## config.mk

```make
export PLATFORM = ihp-sg13g2
export DESIGN_NAME = ads8528_parallel_reader
export DESIGN_NICKNAME = d
export VERILOG_FILES = /design/src/rtl/ads8528_parallel_reader.sv
export SDC_FILE = /design/constraint.sdc
export NUM_CORES = 1
export LEC_CHECK = 0
export BUFFER_PORTS_ARGS = -buffer_cell sg13g2_buf_2
export CORE_MARGIN = 22
export CORE_UTILIZATION = 57
export DETAILED_ROUTE_END_ITERATION = 10
export PLACE_DENSITY = 0.95
export SLEW_MARGIN = 0
export SYNTH_ARGS = -nofsm -noshare
export SYNTH_HDL_FRONTEND = slang
export SYNTH_SLANG_ARGS = --single-unit
export TNS_END_PERCENT = 10
```

## constraint.sdc

```tcl
create_clock -name clk -period 2.8 [get_ports clk]
set_clock_uncertainty 0.15 [all_clocks]
set_input_delay 0.28 -clock clk [delete_from_list [all_inputs] [get_ports clk]]
set_output_delay 0.28 -clock clk [all_outputs]
set_load 0.02 [all_outputs]
```

## src/rtl/ads8528_parallel_reader.sv

```systemverilog
// rtl/ads8528_parallel_reader.sv - ADS8528 parallel-bus conversion trigger and per-frame word reader
module ads8528_parallel_reader #(
  parameter int DATA_WIDTH     = 16,
  parameter int NUM_CHANNELS   = 8,
  parameter int CONVST_CYCLES  = 4,
  parameter int RD_LOW_CYCLES  = 3,
  parameter int RD_HIGH_CYCLES = 2,
  parameter int BUSY_TIMEOUT   = 1024
) (
  input  logic                  clk,
  input  logic                  reset,
  input  logic                  start,
  input  logic                  busy,
  input  logic [DATA_WIDTH-1:0] databits_in,
  output logic                  read_n,
  output logic                  chipselect_n,
  output logic                  write_n,
  output logic                  hardware_mode_n,
  output logic                  parallel_mode_n,
  output logic                  standby_n,
  output logic                  range_xclock,
  output logic [3:0]            conv_start,
  output logic [DATA_WIDTH-1:0] sample_data,
  output logic [2:0]            sample_channel,
  output logic                  sample_valid,
  output logic                  frame_done,
  output logic                  timeout_err,
  output logic                  overrun,
  output logic                  idle
);

  // One CONVST line serves a pair of channels.
  localparam int         NUM_CONV  = (NUM_CHANNELS + 1) / 2;
  localparam logic [3:0] CONV_MASK = 4'((1 << NUM_CONV) - 1);
  localparam int         MAX_A     = (CONVST_CYCLES > RD_LOW_CYCLES) ? CONVST_CYCLES : RD_LOW_CYCLES;
  localparam int         MAX_B     = (RD_HIGH_CYCLES > BUSY_TIMEOUT) ? RD_HIGH_CYCLES : BUSY_TIMEOUT;
  localparam int         MAX_CNT   = (MAX_A > MAX_B) ? MAX_A : MAX_B;
  localparam int         CW        = $clog2(MAX_CNT + 1);
  localparam logic [2:0] LAST_WORD = 3'(NUM_CHANNELS - 1);

  typedef enum logic [2:0] {
    IDLE,
    CONVST,
    WAIT_BUSY_HI,
    WAIT_BUSY_LO,
    RD_LOW,
    RD_HIGH
  } state_t;

  state_t        state, state_nx;
  logic [CW-1:0] cnt, cnt_nx;
  logic [2:0]    word, word_nx;
  logic          busy_meta, busy_sync;
  logic          capture;

  assign hardware_mode_n = 1'b0;
  assign parallel_mode_n = 1'b0;
  assign standby_n       = 1'b1;
  assign write_n         = 1'b1;
  assign range_xclock    = 1'b0;

  always_ff @(posedge clk or posedge reset) begin
    if (reset) begin
      state          <= IDLE;
      cnt            <= '0;
      word           <= '0;
      busy_meta      <= 1'b0;
      busy_sync      <= 1'b0;
      sample_data    <= '0;
      sample_channel <= '0;
      sample_valid   <= 1'b0;
    end else begin
      state        <= state_nx;
      cnt          <= cnt_nx;
      word         <= word_nx;
      busy_meta    <= busy;
      busy_sync    <= busy_meta;
      sample_valid <= capture;
      if (capture) begin
        sample_data    <= databits_in;
        sample_channel <= word;
      end
    end
  end

  always_comb begin
    state_nx     = state;
    cnt_nx       = cnt + CW'(1);
    word_nx      = word;
    capture      = 1'b0;
    frame_done   = 1'b0;
    timeout_err  = 1'b0;
    read_n       = 1'b1;
    chipselect_n = 1'b0;
    conv_start   = 4'b0000;
    idle         = 1'b0;

    case (state)
      IDLE: begin
        chipselect_n = 1'b1;
        idle         = 1'b1;
        cnt_nx       = '0;
        if (start) begin
          state_nx = CONVST;
          word_nx  = '0;
        end
      end
      CONVST: begin
        conv_start = CONV_MASK;
        if (cnt == CW'(CONVST_CYCLES - 1)) begin
          state_nx = WAIT_BUSY_HI;
          cnt_nx   = '0;
        end
      end
      // The busy level is checked before the timeout so a late edge still wins.
      WAIT_BUSY_HI: begin
        if (busy_sync) begin
          state_nx = WAIT_BUSY_LO;
          cnt_nx   = '0;
        end else if (cnt == CW'(BUSY_TIMEOUT)) begin
          timeout_err = 1'b1;
          state_nx    = IDLE;
          cnt_nx      = '0;
        end
      end
      WAIT_BUSY_LO: begin
        if (!busy_sync) begin
          state_nx = RD_LOW;
          cnt_nx   = '0;
        end else if (cnt == CW'(BUSY_TIMEOUT)) begin
          timeout_err = 1'b1;
          state_nx    = IDLE;
          cnt_nx      = '0;
        end
      end
      RD_LOW: begin
        read_n = 1'b0;
        if (cnt == CW'(RD_LOW_CYCLES - 1)) begin
          capture  = 1'b1;
          state_nx = RD_HIGH;
          cnt_nx   = '0;
        end
      end
      RD_HIGH: begin
        if (cnt == CW'(RD_HIGH_CYCLES - 1)) begin
          cnt_nx = '0;
          if (word == LAST_WORD) begin
            frame_done = 1'b1;
            state_nx   = IDLE;
          end else begin
            word_nx  = word + 3'd1;
            state_nx = RD_LOW;
          end
        end
      end
      default: begin
        chipselect_n = 1'b1;
        state_nx     = IDLE;
        cnt_nx       = '0;
      end
    endcase

    overrun = start && (state != IDLE);
  end

endmodule
```

### Word level (Yosys, flattened, before mapping)

Cells that the tools add are included.

* bits in read-only memories: 0
* memories kept: 0
* latch bits: 0
* input bits: 20
* output and inout bits: 35
* logic and storage cells: 65
* RAM bits: 0
* register bits: 39

* shift operators: 0
* equal/unequal tests: 15
* mux-type cells: 33
* magnitude comparators: 0
* reduce and logical (&&, ||, !) cells: 7
* bitwise logic cells: 0
* div/mod/pow operators: 0
* $add $sub $neg: 2
* $mul: 0

Operators with widths (number)
* two-way mux 11 bit: 6
* one-hot mux 11 bit (5 select lines): 1
* two-way mux 3 bit: 11
* equality test 11 x 2 -> 1 bit (second input constant): 2
* one-hot mux 3 bit (6 select lines): 1
* adder 11 x 1 -> 11 bit (second input constant): 1
* equality test 11 x 1 -> 1 bit (second input constant): 1
* equality test 11 bit (second input constant): 1
* two-way mux 1 bit: 11
* != test 2 bit (second input constant): 5
* equality test 3 bit (second input constant): 3
* AND reduction 4 bit: 2
* equality test 3 x 2 -> 1 bit (second input constant): 2
* one-hot mux 3 bit (2 select lines): 1
* OR reduction 5 bit: 1
* two-way mux 4 bit: 1
* adder 3 x 1 -> 3 bit (second input constant): 1
* equality test 3 x 1 -> 1 bit (second input constant): 1
* logical NOT 3 bit: 1
* nonzero test 3 bit: 1
* one-hot mux 1 bit (2 select lines): 1
* nonzero test 2 bit: 1
* logical AND 1 bit: 1

### Longest topological paths before layout

Gate-level depths: netlist of run 1.

* word-level depth: 4
* mapped depth: 7

### Worst setup path after synthesis of run 1

Ideal clock, no wire load.

* kind: reg2reg
* start: reg cnt[6]
* end: reg sample_channel[0]
* arrival time: 1052 ps
* cell stages (with the launch flop): 6
* setup time: 122 ps
* setup slack: 1476 ps
* path through: dfrbpq_1 -> nor4_2 -> nand4_1 -> nor2_2 -> buf_8 -> mux2_1

* cells in the longest elaborated chain, start to end: 3

RTL lines
* from (decl): RTL line 51 `logic [CW-1:0] cnt, cnt_nx;`
* from (signal assigned): RTL line 74 `cnt <= cnt_nx;`
* equality test 11 x 2 -> 1 bit: RTL line 138 `if (cnt == CW'(RD_LOW_CYCLES - 1)) begin`
* two-way mux 1 bit: RTL line 138
* two-way mux 1 bit: RTL line 98 `case (state)`
* to (signal assigned): RTL line 81 `sample_channel <= word;`
* to (decl): RTL line 24 `output logic [2:0] sample_channel,`

No other way between the ends.
A chain may end at the register's enable or synchronous reset.

### Worst setup path in the final report of run 1

* start: reg cnt[6]
* end: reg sample_data[10]

* cells in the longest elaborated chain, start to end: 3

RTL lines
* equality test 11 x 2 -> 1 bit: RTL line 138
* two-way mux 1 bit: RTL line 138
* two-way mux 1 bit: RTL line 98
* to (signal assigned): RTL line 80 `sample_data <= databits_in;`
* to (decl): RTL line 23 `output logic [DATA_WIDTH-1:0] sample_data,`

No other way between the ends.

==> results of run 1 <==
-- area by class of cell --
cell class | count | area share, %
Timing Repair Buffer | 62 | 13.3
Multi-Input combinational cell | 121 | 34.9
Sequential cell | 39 | 46.4
Inverter | 9 | 1.19
Clock buffer | 9 | 3.17
Tie cell | 5 | 0.881
Clock inverter | 1 | 0.132
-- flip-flops by register name, indices dropped and copies added (netlist names) --
| name | flops |
|---|---|
| state | 3 |
| sample_valid | 1 |
| busy_meta | 1 |
| busy_sync | 1 |
| word | 3 |
| sample_channel | 3 |
| sample_data | 16 |
| cnt | 11 |
-- placed cells by master (no fill, tap or decap), drive strengths merged, types with 2 or more instances in the layout --
| cell | count |
|---|---|
| dfrbpq | 39 |
| o21ai | 3 |
| tielo | 3 |
| nor3 | 3 |
| inv | 10 |
| nand4 | 7 |
| buf | 70 |
| nor2b | 5 |
| nand2 | 6 |
| and2 | 6 |
| a21o | 2 |
| xnor2 | 6 |
| nand3 | 6 |
| mux2 | 22 |
| or4 | 3 |
| nor4 | 4 |
| a21oi | 5 |
| tiehi | 2 |
| and4 | 4 |
| or2 | 3 |
| nor2 | 20 |
| xor2 | 5 |
| a22oi | 5 |
| a221oi | 4 |
-- logic make-up after synthesis --
| group | Yosys count | synth area share (%) |
|---|---|---|
| and+or+nand+nor | 69 | 18.8 |
| DFF | 39 | 53.7 |
| buffers and inverters | 25 | 5.56 |
| muxes | 22 | 11.2 |
| AOI/OAI and AO/OA | 19 | 5.91 |
| xor gates and xnor gates | 11 | 4.49 |
| other | 2 | 0.408 |
-- through the flow --
| stage | cell area (um^2) | power, mW |
|---|---|---|
| floorplan | 3580 | 1.48 |
| global placement | 3960 | 1.64 |
| detailed placement | 3960 | 1.66 |
| CTS | 4120 | 1.90 |
| global route | 4120 | 1.97 |
| finish | 4120 | 1.89 |
-- metal layers --
layer	up-vias	routed length, um	global-route usage, %
Metal3	28	2620	8.65
Metal4	0	103	0
Metal1	793	-	-
Metal5	-	0	0
Metal2	695	3910	16.7
-- final timing paths --
| check | start | end | slack, ns | depth (start not counted) |
|---|---|---|---|---|
| setup / recovery | cnt[6] | sample_data[10] | 1.03 | 5 |
| hold / removal | busy_meta | busy_sync | 0.05 | 0 |
| setup reg to reg | cnt[6] | sample_data[10] | 1.03 | 5 |
| hold reg to reg | busy_meta | busy_sync | 0.05 | 0 |
| max in group asynchronous | reset | sample_data[5] | 1.75 | 4 |
| min in group asynchronous | reset | cnt[2] | 0.22 | 2 |
-- where the power goes --
part / total, mW / switching (mW) / internal (mW)
logic: 0.511 / 0.267 / 0.244
registers: 1.14 / 0.106 / 1.04
clock network: 0.234 / 0.115 / 0.119
-- worst reg2reg max path, stage delays in order (launching register included) --
cell             delay [ns]
sg13g2_dfrbpq_1        0.23
sg13g2_nor4_2          0.25
sg13g2_nand4_1         0.31
sg13g2_nor2_2          0.25
sg13g2_buf_1           0.26
sg13g2_mux2_1          0.21
-- timing repair --
item / CTS / global route
setup buffers: 0 / 0
resized for setup: 0 / 0
hold endpoints to repair: 1 / 0
hold buffers: 1 / 0
==> metrics list, run 1 <==
* Ratio of routed vias to standard cells: 6.16
- Worst-case vdd ir drop: 0.00261 V
* Power Density: 459 mW/mm^2
* Area fraction of the dominant cell type after synthesis: 53.7%
* Count of placed standard cells including taps: 235
* Family with the most delay on the worst path: simple AND/OR/NAND/NOR gates
- Minimum setup slack after placement: 1.07 ns
- Of all cell types, the one taking the most synthesized area is sg13g2_dfrbpq_1.
- Io pins: 55
- Horiz. Die Dim: 123 um
- Min Hold Slack: 0.0496 ns
* Number of failing setup endpoints in the final timing report: 0
- Num Clock Sinks: 39
* Top cells by area, synth: sg13g2_dfrbpq_1 54%, sg13g2_mux2_1 11%, sg13g2_nor2_1 3.9%, sg13g2_buf_1 2.9%, sg13g2_xnor2_1 2.4%
- The average instance in the mapped netlist occupies 19.0 um^2.
- Tapcells inserted: 0
- CTS built an H-tree with a depth of 3.
- Total Wirelength: 6.63 mm
* Number of pins with negative max-slew slack in the final report: 0
- Yosys warning count: 1
* Result of the run: finished, final reports clean
- Post-route worst setup slack: 1.03 ns
- DR DRC count: 0
- STA classifies the critical path startpoint as a register.
* Overall overflow remaining after global route: 0
* Multi-input gate area: 0.00144 mm^2
- Entering global routing, the biggest net connects 9 pins.
- Slew HR: 88.4%
* Die H: around 120 um
- The repair_antennas step left the layout with diodes totalling 0.
- The first routing iteration left 141 violations.
- The signal on the critical path passes through nor4_2, nand4_1, nor2_2, buf_1, mux2_1.
- The first global-routing pass estimated slightly above 10 mm of wire.
- Once layout is complete, the utilization of the core stands at 69.2%.
- Slowest CP cell: sg13g2_nand4_1
- In this run the static leakage power is 142 nW.
- Global routing consumed, over all layers together, 6.08% of the routing resources.
* Post-layout net count: ~270
* RePlAce Congestion: 0.527
* Share of the yosys chip area belonging to registers: 53.7%
- After floorplanning, the core was divided into 20 placement rows.
- Sorting the synthesized cells by how often they occur yields 39 x sg13g2_dfrbpq_1, 22 x sg13g2_mux2_1, 19 x sg13g2_nor2_1, 14 x sg13g2_buf_1, 9 x sg13g2_inv_1.
* Placed wire-length estimate: 5.36 mm
- Fill count: 270
* Maximum achievable frequency: 566 MHz
- The first TritonRoute pass finished after 4 iterations.
* Top_reg_cell synth: sg13g2_dfrbpq_1
- After synthesis, the netlist uses 30 different library cells.
- Sum of buffers and inverters on the critical path: 1
- Input and output buffers added on the ports amount to 49.
- For the worst setup path, the data arrival time is ~1.7 ns.
- Cell area after synthesis: 0.00356 mm^2
- Clk root buf: sg13g2_buf_4
- The floorplan step defined a die boundary enclosing ~0.015 mm^2.
* Final clock period utilization by the worst path: 63.1%
- The number of clock buffers added by TritonCTS is 9.
* Max-fanout violation count: 0
- Max Fanout on Critical Path: 8
- The largest single stage delay on the critical path is between 0.3 and 0.4 ns.
- Max-cap violations in this run came to 0.
* Number of nets still failing antenna checks after routing: 0
* Core region area: 0.00595 mm^2
- Antenna violations before repair: 0
- Fraction of final layout cells with drive strength greater than 1: 25.2%
* Sequential standard cell area: between 0.0015 and 0.002 mm^2
- By instance count, the leading cell after synthesis is sg13g2_dfrbpq_1.
- Vias in the first global route: 1,550
- Worst Tran Pin Value: 0.292 ns
* Critical setup path kind: reg2reg
- Accumulated negative setup slack: 0 ns
* Kind of capture point of the worst setup path: register
* Clock latency of the later-clocked register in the worst-skew pair: 0.22 ns
- The number of hold violations in the final report is 0.
- Relative to the synthesized area, the layout overhead comes to 15.6%.
- Required time of the critical path: about 2.8 ns
* Clock slew at reported path FFs: approximately 0.040 ns
* Post-synthesis sequential element count: 39
- Counting along the longest clock path gives a buffer depth of 2.
- Once the floorplan was initialized, standard cells occupied 59.8% of the core.
- After detailed routing, the average wire length per cell comes to 27.0 um.
- Number of standard cells in the final layout excluding fillers: 246
- Setup repair after global routing left no endpoint under its margin.
- Number of cells produced by synthesis: 187
- Tmin final: 1.77 ns
* Overall via count from detail_route: 1,516
- CTS tree: done
- Class of the tightest hold or removal check: reg2reg
Power figures use the tool's default switching activity.
==> inputs of run 2 (changes only) <==
CORE_UTILIZATION = 48   (was 57)
PLACE_DENSITY = 0.88   (was 0.95)
clock period = 1.6 ns   (was 2.8 ns; I/O delays follow)
==> run 2 against run 1 <==
  * Global-route usage is 0.11 points lower
  * Routed wire length up 11%
  * Critical path depth is the same
==> metrics list, run 2 (synthesized netlist as in run 1, its figures left out) <==
- Result of the run: finished, final reports clean
- The number of antenna violations at the first check in global routing came to 0 (unchanged).
- Number of failing setup endpoints in the final timing report: 0 (unchanged)
* CTS tree: done
* Unrepaired setup endpoints after global routing: false
* Core region area: 0.00715 mm^2 (+20%)
- The clock latency on the worst-skew pair was 0.22 ns (about the same).
- Class of the tightest hold or removal check: reg2reg
- The H-tree depth came to 3 (unchanged).
* Commonest cells after routing, fill and taps aside: 54 x sg13g2_buf_2, 38 x sg13g2_dfrbpq_1, 22 x sg13g2_mux2_1
- The number of CTS-inserted buffers came to 9 (unchanged).
- Overall via count from detail_route: 1,611 (+6.3%)
* Number of diodes added for antenna fixing: 0 (unchanged)
- Worst-case vdd ir drop: 0.00398 V (+52%)
- By startpoint and endpoint, the worst setup path is classified as reg2out.
- Num Clock Sinks: 39 (unchanged)
- Die area: 0.0169 mm^2 (+12%)
- The die extent in x came to 130 um (+5.8%).
- The leakage component of the power is 206 nW (+45%).
- The final routed DRC violation total came to 0 (unchanged).
- Required time of the critical path: 1.29 ns (-1.46 ns)
- The global router's overall resource usage is 5.98% (-0.11 points).
- Slew HR: 89.0% (+0.67 points)
* Vias in the first global route: 1,650 (+6.5%)
* Number of pins with negative max-slew slack in the final report: 0 (unchanged)
- The largest registers in the layout are sample_data x16, cnt x11.
- The total power came to 3.29 mW (+74%).
- Tmin final: 1.48 ns
- The number of port buffers was 49 (unchanged).
- Metal2 track demand over resource: 14.5% (-2.2 points)
- Clk root buf: sg13g2_buf_4
* CTS max path bufs: 2 (unchanged)
- Fraction of final layout cells with drive strength greater than 1: 26.2% (+1.0 points)
- The worst register-to-register path begins at cnt[9].
* Accumulated negative setup slack: 0 ns (unchanged)
* Final number of hold-violating endpoints: 0 (unchanged)
- Die H: 130 um (+5.8%)
* Total Wirelength: 7.34 mm (+11%)
* RePlAce Congestion: 0.563 (+6.9%)
- Starting density of the core: 49.8% (-10 points)
- Placed wire-length estimate: 5.21 mm (-2.8%)
* Ratio of routed vias to standard cells: 6.03 (-2.1%)
* Clock slew at reported path FFs: 0.04 ns (about the same)
- Start point of the critical path: cnt[9]
- The starting DRC count in detailed routing is 88 (-38%).
- Maximum achievable frequency: a little under 700 MHz
* Max-fanout violation count: 0 (unchanged)
- The worst setup path is captured at an output pin.
* First-pass GRT wire length: 11.2 mm (+9.5%)
- The maximum number of pins on one net before global-route repair came to 9 (unchanged).
- Count of placed standard cells including taps: 237 (+0.85%)
- Post-layout net count: 288 (+7.9%)
- The I/O pin total came to 55 (unchanged).
- Number of standard cells in the final layout excluding fillers: 267 (+8.5%)
- Number of nets still failing antenna checks after routing: 0 (unchanged)
* Max-capacitance violation count: 0 (unchanged)
- The worst-margin pin slew came to 0.275 ns (-0.0168 ns).
* Most common cell after layout, fill and taps aside: sg13g2_buf_2
* Largest register FFs: 16 (unchanged)
- Wire length per cell: 27.5 um (+1.9%)
- Ranked by flip-flop count, first place goes to sample_data.
- The worst hold path begins at busy_meta.
- STA classifies the critical path startpoint as a register.
* Metal4 demand-to-capacity share in global routing: 0.136% (+0.14 points)
- Power Density: 740 mW/mm^2 (+61%)
- The maximum fanout along the worst path came to 5 (-3).
* Tapcells inserted: 0 (unchanged)
- The first-pass iteration count of the detailed router came to 4 (unchanged).
- Compared with the post-synthesis result, the final layout area differs by 24.9%.
- The routing usage on Metal3 came to 9.84% (+1.2 points).
- Most congested layer reported by global routing: Metal2
* Number of placement rows: 22 (+10%)
* Final Core Density: 62.2% (-7.0 points)
- The critical path data arrival time was 1.17 ns (-0.55 ns).
- Overall overflow remaining after global route: 0 (unchanged)
- After layout, the worst path uses 92.5% of the clock period.
run 2: final timing paths:
path / to / slack (ns) / cells after the start
min in group asynchronous: sample_data[6] / 0.12 / 2
max in group asynchronous: sample_data[0] / 0.75 / 4
max: frame_done / 0.12 / 5
min reg2reg: busy_sync / 0.05 / 0
max reg2reg: sample_data[10] / 0.13 / 5
min: busy_sync / 0.05 / 0
run 2: report_power, final:
| group | total, mW | internal, mW | switching [mW] |
|---|---|---|---|
| logic | 0.873 | 0.428 | 0.444 |
| registers | 2.00 | 1.81 | 0.190 |
| clock network | 0.421 | 0.208 | 0.213 |
| total | 3.29 | 2.44 | 0.846 |
run 2: metrics by stage:
stage	area (um^2)	hold WS (ns)	setup WS [ns]
after CTS	4410	0.000343	0.0132
after floorplan	3580	0.0336	0.276
after global routing	4450	0.0576	0.00348
final	4450	0.0488	0.120
after detailed placement	4000	0.0405	0.127
after global placement	4000	0.0376	0.192
run 2: critical path: stages (launching register included):
cell             delay (ns)
sg13g2_dfrbpq_1        0.21
sg13g2_nor4_2          0.24
sg13g2_and4_1          0.26
sg13g2_nand2_1         0.07
sg13g2_nor2_1          0.06
sg13g2_buf_2           0.11
run 2: repair_timing:
| item | 4_1_cts | 5_1_grt |
|---|---|---|
| setup endpoints to repair | 0 | 5 |
| hold buffers | 17 | 1 |
| gates resized for setup | 0 | 2 |
| setup buffers | 0 | 2 |
| endpoints found under the hold margin | 18 | 1 |
run 2: layer usage:
metal   part of all wire [%]  wire length (um)
Metal2                    49              3570
Metal3                    47              3470
Metal4                   3.8               276
Metal5                  0.35                26
run 2: cell type report:
class                      count  area [um^2]
sequential                    39         1910
timing repair buffer          83          871
inverter                       9         49.0
tie                            5         36.3
multi-input combinational    121         1440
clock buffer                   9          131
clock inverter                 1         5.44
fill                         324         2700
==> inputs of run 3 (changes only) <==
RECOVER_POWER = 50   (was not set)
SETUP_SLACK_MARGIN = 0.05   (was not set)
==> run 3 against run 2 <==
  * Sequential share of layout area is 0.19 points higher
  * Total power shrank 0.58%
  * Flip-flop and latch count is the same
  * Global-route usage unchanged
  * Maximum frequency down 1.1%
==> metrics list, run 3 (synthesized netlist as in run 1, its figures left out) <==
- The total half-perimeter wirelength after legalization and detailed placement is 5.21 mm (unchanged).
- The clock latency on the worst-skew pair was 0.22 ns (about the same).
- The first-pass GRT wire length is 11.2 mm (unchanged).
* Element type at the critical path start: register
- The average vias per placed instance was 6.07 (+0.61%).
- The maximum fanout along the worst path was 7 (+2).
- The cell row count came to 22 (unchanged).
* I/O Buffers: 49 (unchanged)
* Clock slew at reported path FFs: 0.04 ns (about the same)
* Critical setup path kind: reg2reg
- The worst-case setup slack after placement is 0.127 ns (unchanged).
- Share of power burned in registers: 61.0% (+0.3 points)
- The design area was 0.00443 mm^2 (-0.45%).
* Maximum achievable frequency: 668 MHz (-1.1%)
* Tapcells inserted: 0 (unchanged)
* Cell count along the critical path: 5 (unchanged)
* Total Power: 3.27 mW (-0.58%)
- The required time of the critical path was 1.56 ns (+0.27 ns).
- Number of diodes added for antenna fixing: 0 (unchanged)
* Static Leak: 203 nW (-1.2%)
- The period utilization was 93.5% (+1.0 points).
* Clock share of power: 13.0% (+0.2 points)
* Most common cell after layout, fill and taps aside: sg13g2_dfrbpq_1
* Max-capacitance violation count: 0 (unchanged)
- The count of nets left with antenna violations after detail routing came to 0 (unchanged).
- The worst-margin pin slew is 0.281 ns (+0.00657 ns).
- Class of the tightest hold or removal check: reg2reg
- The final routed DRC violation total is 0 (unchanged).
- Internal Pwr Total: 2.41 mW (-1.2%)
- Pin count of the biggest net entering global routing: 9 (unchanged)
- Core region area: 0.00715 mm^2 (unchanged)
* Comb pwr share: 26.0% (-0.5 points)
* Critical hold path startpoint: busy_meta
- Power Density: 739 mW/mm^2 (-0.13%)
- The least setup slack across all paths after layout came to 0.104 ns (-0.0164 ns).
- Relative to the synthesized area, the layout overhead comes to 24.3%.
- The number of CTS-inserted buffers came to 9 (unchanged).
- Slew HR: 88.8% (-0.26 points)
- Kind of capture point of the worst setup path: register
- RePlAce Congestion: 0.563 (unchanged)
- The post-layout net count came to 290 (+0.69%).
- The final critical delay including setup and external delays was 1.50 ns (+0.0164 ns).
- Count of placed standard cells including taps: 237 (unchanged)
- The flip-flop count of the largest register after layout is 16 (unchanged).
* Accumulated negative setup slack: 0 ns (unchanged)
- Number of pins with negative max-slew slack in the final report: 0 (unchanged)
* Endpoint arrival time on the critical path: 1.45 ns (+0.28 ns)
- The I/O pin total is 55 (unchanged).
* Number of failing setup endpoints in the final timing report: 0 (unchanged)
- The number of hold violations in the final report was 0 (unchanged).
* Worst-case vdd ir drop: 0.00384 V (-3.5%)
* CTS tree: done
- Max-fanout violation count: 0 (unchanged)
- The placed standard-cell area came to 0.00400 mm^2 (unchanged).
- The first-pass iteration count of the detailed router is 4 (unchanged).
* Commonest cells after routing, fill and taps aside: 38 x sg13g2_dfrbpq_1, 35 x sg13g2_buf_2, 32 x sg13g2_buf_1
* Horiz. Die Dim: 130 um (unchanged)
* Critical R2R Launch: cnt[4]
* Wire length per cell: 27.6 um (+0.57%)
- Global Route Usage Sum: 5.98% (unchanged)
- Cell count of the worst reg-to-reg path: 5 (unchanged)
- Unrepaired setup endpoints after global routing: true
- The filler-free cell count of the finished design was 269 (+0.75%).
- Final Core Density: 61.9% (-0.28 points)
- The net switching power is 0.857 mW (+1.3%).
* List of cells traversed by the critical path: nor4_2, buf_1, nand4_1, a22oi_1, mux2_1
* Result of the run: finished, final reports clean
* Starting density of the core: 49.8% (unchanged)
* Family with the most delay on the worst path: simple AND/OR/NAND/NOR gates
- Fraction of power spent switching nets: 26.2% (+0.48 points)
- The largest registers in the layout are sample_data x16, cnt x11.
* Num Clock Sinks: 39 (unchanged)
- Overall overflow remaining after global route: 0 (unchanged)
- The hold-critical path depth is 0 (unchanged).
* Fraction of final layout cells with drive strength greater than 1: 19.7% (-6.5 points)
- The aggregate routed wire length is 7.43 mm (+1.3%).
* CTS max path bufs: 2 (unchanged)
- Vias in the first global route: 1,650 (unchanged)
* Most flops, register: sample_data
* Slowest CP cell: sg13g2_nand4_1
- H-Tree Depth: 3 (unchanged)
* Start point of the critical path: cnt[4]
- Antenna violations before repair: 0 (unchanged)
* Die area: 0.0169 mm^2 (unchanged)
- The smallest hold slack is 0.0492 ns (+0.000379 ns).
* Overall via count from detail_route: 1,633 (+1.4%)
- The longest individual stage delay on the worst path is 0.26 ns (about the same).
- Die H: 130 um (unchanged)
- The sum of buffers and inverters on the critical path was 1 (unchanged).
* First-iteration detailed-routing DRC count: 86 (-2.3%)
- In this run the clock root is driven by a sg13g2_buf_4.
## run 3: layout make-up
class / count / area (um^2)
fill: 338 / 2720
sequential: 39 / 1910
multi-input combinational: 121 / 1450
clock inverter: 1 / 5.44
inverter: 9 / 49.0
timing repair buffer: 85 / 844
clock buffer: 9 / 131
tie: 5 / 36.3
## run 3: final timing paths
path	slack (ns)	to
min reg2reg	0.05	busy_sync
max reg2reg	0.10	state[0]
max	0.10	state[0]
min	0.05	busy_sync
min in group asynchronous	0.11	sample_data[6]
max in group asynchronous	0.62	cnt[5]
## run 3: timing repair
action,4_1_cts,5_1_grt
cloned,0,0
setup buffers,0,4
hold buffers,17,1
gates resized for setup,1,4
setup endpoints to repair,1,18
pin swaps,0,4
hold endpoints to repair,18,1
## run 3: power by group through the flow
| stage | Combinational, mW | Clock, mW | Sequential (mW) |
|---|---|---|---|
| finish | 0.851 | 0.424 | 2.00 |
| global route | 0.919 | 0.466 | 2.02 |
| detailed placement | 0.832 | 0 | 2.00 |
| floorplan | 0.494 | 0 | 2.09 |
| CTS | 0.866 | 0.427 | 1.99 |
| global placement | 0.809 | 0 | 1.99 |
## run 3: layer usage
layer	routed length [um]	GRT usage, %
Metal2	3620	14.5
Metal3	3510	9.84
Metal4	287	0.136
Metal5	12	0
